`config.mk`:
```
export PLATFORM = asap7
export DESIGN_NAME = kc_ls1u_instr_mem_sync
export DESIGN_NICKNAME = d
export VERILOG_FILES = /design/src/rtl/kc_ls1u_instr_mem_sync.sv
export SDC_FILE = /design/constraint.sdc
export NUM_CORES = 2
export LEC_CHECK = 0
export BUFFER_PORTS_ARGS = -buffer_cell BUFx4_ASAP7_75t_R
export CAP_MARGIN = 20
export CORE_MARGIN = 0.75
export CORE_UTILIZATION = 45
export CORNER = TC
export DETAILED_ROUTE_END_ITERATION = 6
export PLACE_DENSITY_LB_ADDON = 0.05
export SLEW_MARGIN = 25
export SYNTH_ARGS = -nofsm -noshare
export SYNTH_HDL_FRONTEND = slang
export SYNTH_SLANG_ARGS = --single-unit
```
`constraint.sdc`:
```
# times in ps, capacitances in fF
create_clock -name clk -period 523 [get_ports clk]
set_input_delay 52.3 -clock clk [delete_from_list [all_inputs] [get_ports clk]]
set_output_delay 52.3 -clock clk [all_outputs]
set_load 10 [all_outputs]
```
`src/rtl/kc_ls1u_instr_mem_sync.sv`:
```
// KC_LS1u instruction memory with a clocked fetch port.
// Fetches use a req/ready handshake, have wait states, and return one valid pulse.
module kc_ls1u_instr_mem_sync #(
    parameter int unsigned        ADDR_W      = 24,
    parameter int unsigned        INSTR_W     = 16,
    parameter int unsigned        DEPTH       = 256,
    parameter int unsigned        WAIT_CYC    = 1,
    parameter logic [INSTR_W-1:0] FAULT_INSTR = '0
) (
    input  logic               clk,
    input  logic               rst,
    input  logic               fetch_req,
    input  logic [ADDR_W-1:0]  fetch_addr,
    output logic               fetch_ready,
    output logic               instr_valid,
    output logic [INSTR_W-1:0] instr,
    output logic               fetch_fault,
    output logic               fault_sticky,
    input  logic               fault_clr,
    input  logic               prog_we,
    input  logic [ADDR_W-1:0]  prog_addr,
    input  logic [INSTR_W-1:0] prog_data,
    output logic               prog_err
);

    localparam int unsigned IDX_W = (DEPTH > 1) ? $clog2(DEPTH) : 1;
    localparam logic [ADDR_W:0] DEPTH_X = (ADDR_W+1)'(DEPTH);

    typedef enum logic [1:0] {
        S_IDLE,
        S_WAIT,
        S_RESP
    } state_t;

    state_t             state;
    logic [3:0]         cnt;
    logic [ADDR_W-1:0]  addr_q;
    logic [INSTR_W-1:0] mem [DEPTH];

    logic               accept;
    logic               enter_resp;
    logic [ADDR_W-1:0]  resp_addr;
    logic               resp_ok;
    logic [INSTR_W-1:0] resp_word;
    logic               prog_ok;
    logic               fetch_set;
    logic               prog_set;

    // Full-width compare: high address bits must never alias into the array.
    function automatic logic in_range(input logic [ADDR_W-1:0] a);
        return {1'b0, a} < DEPTH_X;
    endfunction

    assign accept = fetch_req && fetch_ready;

    // With no wait states the array is read on the acceptance edge itself.
    always_comb begin
        enter_resp = 1'b0;
        resp_addr  = addr_q;
        if (accept && (WAIT_CYC == 0)) begin
            enter_resp = 1'b1;
            resp_addr  = fetch_addr;
        end else if ((state == S_WAIT) && (cnt == '0)) begin
            enter_resp = 1'b1;
        end
    end

    assign resp_ok   = in_range(resp_addr);
    assign resp_word = mem[resp_addr[IDX_W-1:0]];
    assign prog_ok   = in_range(prog_addr);
    assign fetch_set = enter_resp && !resp_ok;
    assign prog_set  = prog_we && !prog_ok;

    always_ff @(posedge clk or posedge rst) begin
        if (rst) begin
            state       <= S_IDLE;
            fetch_ready <= 1'b1;
            instr_valid <= 1'b0;
            instr       <= '0;
            fetch_fault <= 1'b0;
            cnt         <= '0;
            addr_q      <= '0;
        end else begin
            instr_valid <= enter_resp;
            if (enter_resp) begin
                instr       <= resp_ok ? resp_word : FAULT_INSTR;
                fetch_fault <= !resp_ok;
            end
            unique case (state)
                S_IDLE, S_RESP: begin
                    if (accept) begin
                        addr_q <= fetch_addr;
                        if (WAIT_CYC == 0) begin
                            state       <= S_RESP;
                            fetch_ready <= 1'b1;
                        end else begin
                            state       <= S_WAIT;
                            fetch_ready <= 1'b0;
                            cnt         <= 4'(WAIT_CYC - 1);
                        end
                    end else if (state == S_RESP) begin
                        state <= S_IDLE;
                    end
                end
                S_WAIT: begin
                    if (cnt == '0) begin
                        state       <= S_RESP;
                        fetch_ready <= 1'b1;
                    end else begin
                        cnt <= cnt - 4'd1;
                    end
                end
                default: begin
                    state       <= S_IDLE;
                    fetch_ready <= 1'b1;
                end
            endcase
        end
    end

    // A new fault outranks a clear arriving in the same cycle.
    always_ff @(posedge clk or posedge rst) begin
        if (rst) begin
            prog_err     <= 1'b0;
            fault_sticky <= 1'b0;
        end else begin
            prog_err <= prog_set;
            if (fetch_set || prog_set) begin
                fault_sticky <= 1'b1;
            end else if (fault_clr) begin
                fault_sticky <= 1'b0;
            end
        end
    end

    always_ff @(posedge clk) begin
        if (prog_we && prog_ok) begin
            mem[prog_addr[IDX_W-1:0]] <= prog_data;
        end
    end

endmodule

```
==> impl_metrics.tcl <==
set metrics [dict create \
    power.total_mw 26.8 \
    io_pins 90 \
    cts.path.max_buffers 4 \
    areaGrowthSynthToFinish_pct 6.45 \
    drcViolationCount 0 \
    diodes 0 \
    worstSetupEndpointType "flip-flop" \
    hp-class "input port to flip-flop" \
    detail_route.wl_per_cell_um 3.77 \
    sw_frac_of_total 0.324 \
    fmax_mhz 1850 \
    ys_types 43 \
    cp-start-kind "flip-flop" \
    synth_compound_area_frac 0.267 \
    synth_cells 22000 \
    place_area_sq_mm 0.00284 \
    crit_fanout 28 \
    grt_pass1_wl_um 118000 \
    setup_slack_ps -16.9 \
    rsz0062_at_grt "true" \
    cts-root-buf "BUFx16f" \
    wl_um 86400 \
    dieArea_sq_mm 0.00649 \
    wl_m3_um 40900 \
    synthSimpleGateAreaFrac 0.221 \
    grt_pass1_vias 167000 \
    gr-total-overflow 0 \
    yosysWarnings 1 \
    worstHoldEndpoint "mem[99][0]$_DFFE_PP_" \
    synth_comb_area_leader "compound AO/OA/AOI/OAI gates" \
    final_cell_mix "DFFHQNx1 (4096), NAND2x1 (3288), AO21x1 (2988)" \
    grtUsageTotal 0.152 \
    r2r-end "instr[6]$_DFFE_PP0P_" \
    ant_nets 0 \
    port_buffers 89 \
    clk_latency_ps 145 \
    required_ps 642 \
    p_per_area_mw_per_mm2 8940 \
    die_width_um 80.6 \
    clock_skew_ps 16.0 \
    ys_ff_latch 4147 \
    start_util 0.452 \
    combPwrFrac 0.321 \
    outcome "finished, violations left" \
    ir_drop_uv 4860 \
    clkTransAtPathRegs_ps 19 \
    fin_tns_setup_ps -64.4 \
    vias 205000 \
    p_clk_frac 0.328 \
    synth_xor_area_frac 0 \
    path_class "flip-flop to flip-flop" \
    cts-htree-levels 4 \
    worst_pin_slew_ps 277 \
    drtIter0Drc 4587 \
    routed-wl-m4_um 8490 \
    min_path_cells 6 \
    layout_commonest_cell "DFFHQNx1" \
    vias_per_cell 8.93 \
    final-hold-violation-count 0 \
    grt_max_degree 98 \
    chipHeight_um 80.6 \
    finalInstanceArea_sq_mm 0.00299 \
    async_flop_share 0.0123 \
    violations "negative setup slack" \
    wl_m2_um 35600 \
    r2r_start "addr_q[3]$_DFFE_PP0P_" \
    cts.sinks 4147 \
    std_cell_rows 292 \
    min_period_ps 540 \
    hpwl_um 55200 \
    final.period_utilization 1.03 \
    fin_util 0.481 \
    syn-cell-area_sq_mm 0.00281 \
    coreArea_sq_mm 0.00623 \
    drive_gt1_frac 0.304 \
    synth.avg_cell_area_sq_um 0.128 \
    pwr-share-seq 0.351 \
    drv_slew 0 \
    p_leak_nw 3140 \
    drtPass1Iterations 6 \
    gp_congestion 0.594 \
    cts_buffers 233 \
    min_from "prog_data[0]" \
    worst-r2r-cell-count 8 \
    rrSetupSlack_ps -17 \
    switchingPower_mw 8.68 \
    slew_headroom 0.136 \
    synthAdderAreaFrac 0 \
    ys_seq_area_frac 0.432 \
    arrival_ps 659 \
    intPower_mw 18.1 \
    maxCapViolCount 0 \
    cts_tree "built" \
    nets 21800 \
    synth_ff_type "DFFHQNx1" \
    setup_viol 12 \
]
stage by stage:
step,cells,hold slack [ps],setup slack [ps]
after global routing,22900,18.1,-14.9
after CTS,22900,0.117,0.834
after floorplan,22100,50.3,130
after global placement,22200,51.4,-23.1
final,22900,28.7,-16.9
after detailed placement,22200,52.0,-21.3
flip-flops by register name, summed over array words and instances (netlist names):
name	count
addr_q	24
cnt	4
fault_sticky	1
fetch_fault	1
fetch_ready	1
instr	16
instr_valid	1
mem	4096
prog_err	1
state	2
how the worst max path moves through the flow:
| stage | cells past startpoint | start | to |
|---|---|---|---|
| floorplan | 11 | prog_addr[10] | mem[249][13]$_DFFE_PP_ |
| global placement | 10 | addr_q[2]$_DFFE_PP0P_ | instr[13]$_DFFE_PP0P_ |
| detailed placement | 10 | addr_q[1]$_DFFE_PP0P_ | instr[5]$_DFFE_PP0P_ |
| CTS | 11 | addr_q[0]$_DFFE_PP0P_ | instr[6]$_DFFE_PP0P_ |
| global route | 12 | addr_q[1]$_DFFE_PP0P_ | instr[7]$_DFFE_PP0P_ |
| finish | 8 | addr_q[3]$_DFFE_PP0P_ | instr[6]$_DFFE_PP0P_ |
Yosys cell counts, drive strengths merged, types with 19 or more instances:
master	count	share of area
AO32	40	0.0017
OAI21	103	0.0043
AOI21	86	0.0036
DFFASRHQN	51	0.0069
OR2	294	0.0091
OA33	65	0.0034
NOR2	1220	0.038
OR3	71	0.0022
AO21	2993	0.093
AO221	97	0.0050
BUF	2216	0.059
OA211	1430	0.059
NAND2	3336	0.10
AOI211	236	0.015
DFFHQN	4096	0.42
OR4	252	0.0091
AND3	1253	0.039
OA21	2156	0.078
OAI22	19	0.00098
AND4	25	0.00091
AND2	551	0.017
INV	1382	0.022
per-layer routing:
metal  track usage  part of all wire
M7               0                 0
M3           0.304              0.47
M2           0.382              0.41
M6               0          0.000035
M4          0.0352             0.098
M5          0.0166             0.017
critical path: stages, from the launching register on:
cell and delay [ps]:
DFFASRHQNx1 108, INVx5 70, BUFx6f 47, BUFx3 46
AO221x1 45, OAI22x1 24, OA211x2 39, AOI211x1 51
AO32x1 40
area by class of cell:
cell class	count	area [sq um]
Tap cell	1025	29.9
Clock buffer	384	124
Inverter	1382	61.1
Multi-Input combinational cell	14300	1370
Fill cell	31700	3230
Clock inverter	43	4.58
Timing Repair inverter	1	0.117
Timing Repair Buffer	1623	185
Tie cell	51	2.23
Sequential cell	4147	1210
what timing repair did:
item,4_1_cts,5_1_grt
endpoints found under the setup margin,14,16
hold buffers,245,0
setup buffers,10,14
pin swaps,0,17
hold endpoints to repair,1294,0
cloned,1,6
power by group through the flow:
stage	registers, mW	logic (mW)	clock network [mW]
floorplan	9.71	5.92	0
global placement	9.72	8.27	0
detailed placement	9.72	8.25	0
CTS	9.42	8.36	8.80
global route	9.38	8.81	9.07
finish	9.40	8.60	8.77
logic make-up after synthesis:
kind of cell,count (synthesis)
and+or+nand+nor,7014
other,1
buffers and inverters,3598
AOI/OAI and AO/OA,7272
DFF,4147
Note: power is estimated with default switching activity, not from simulation.
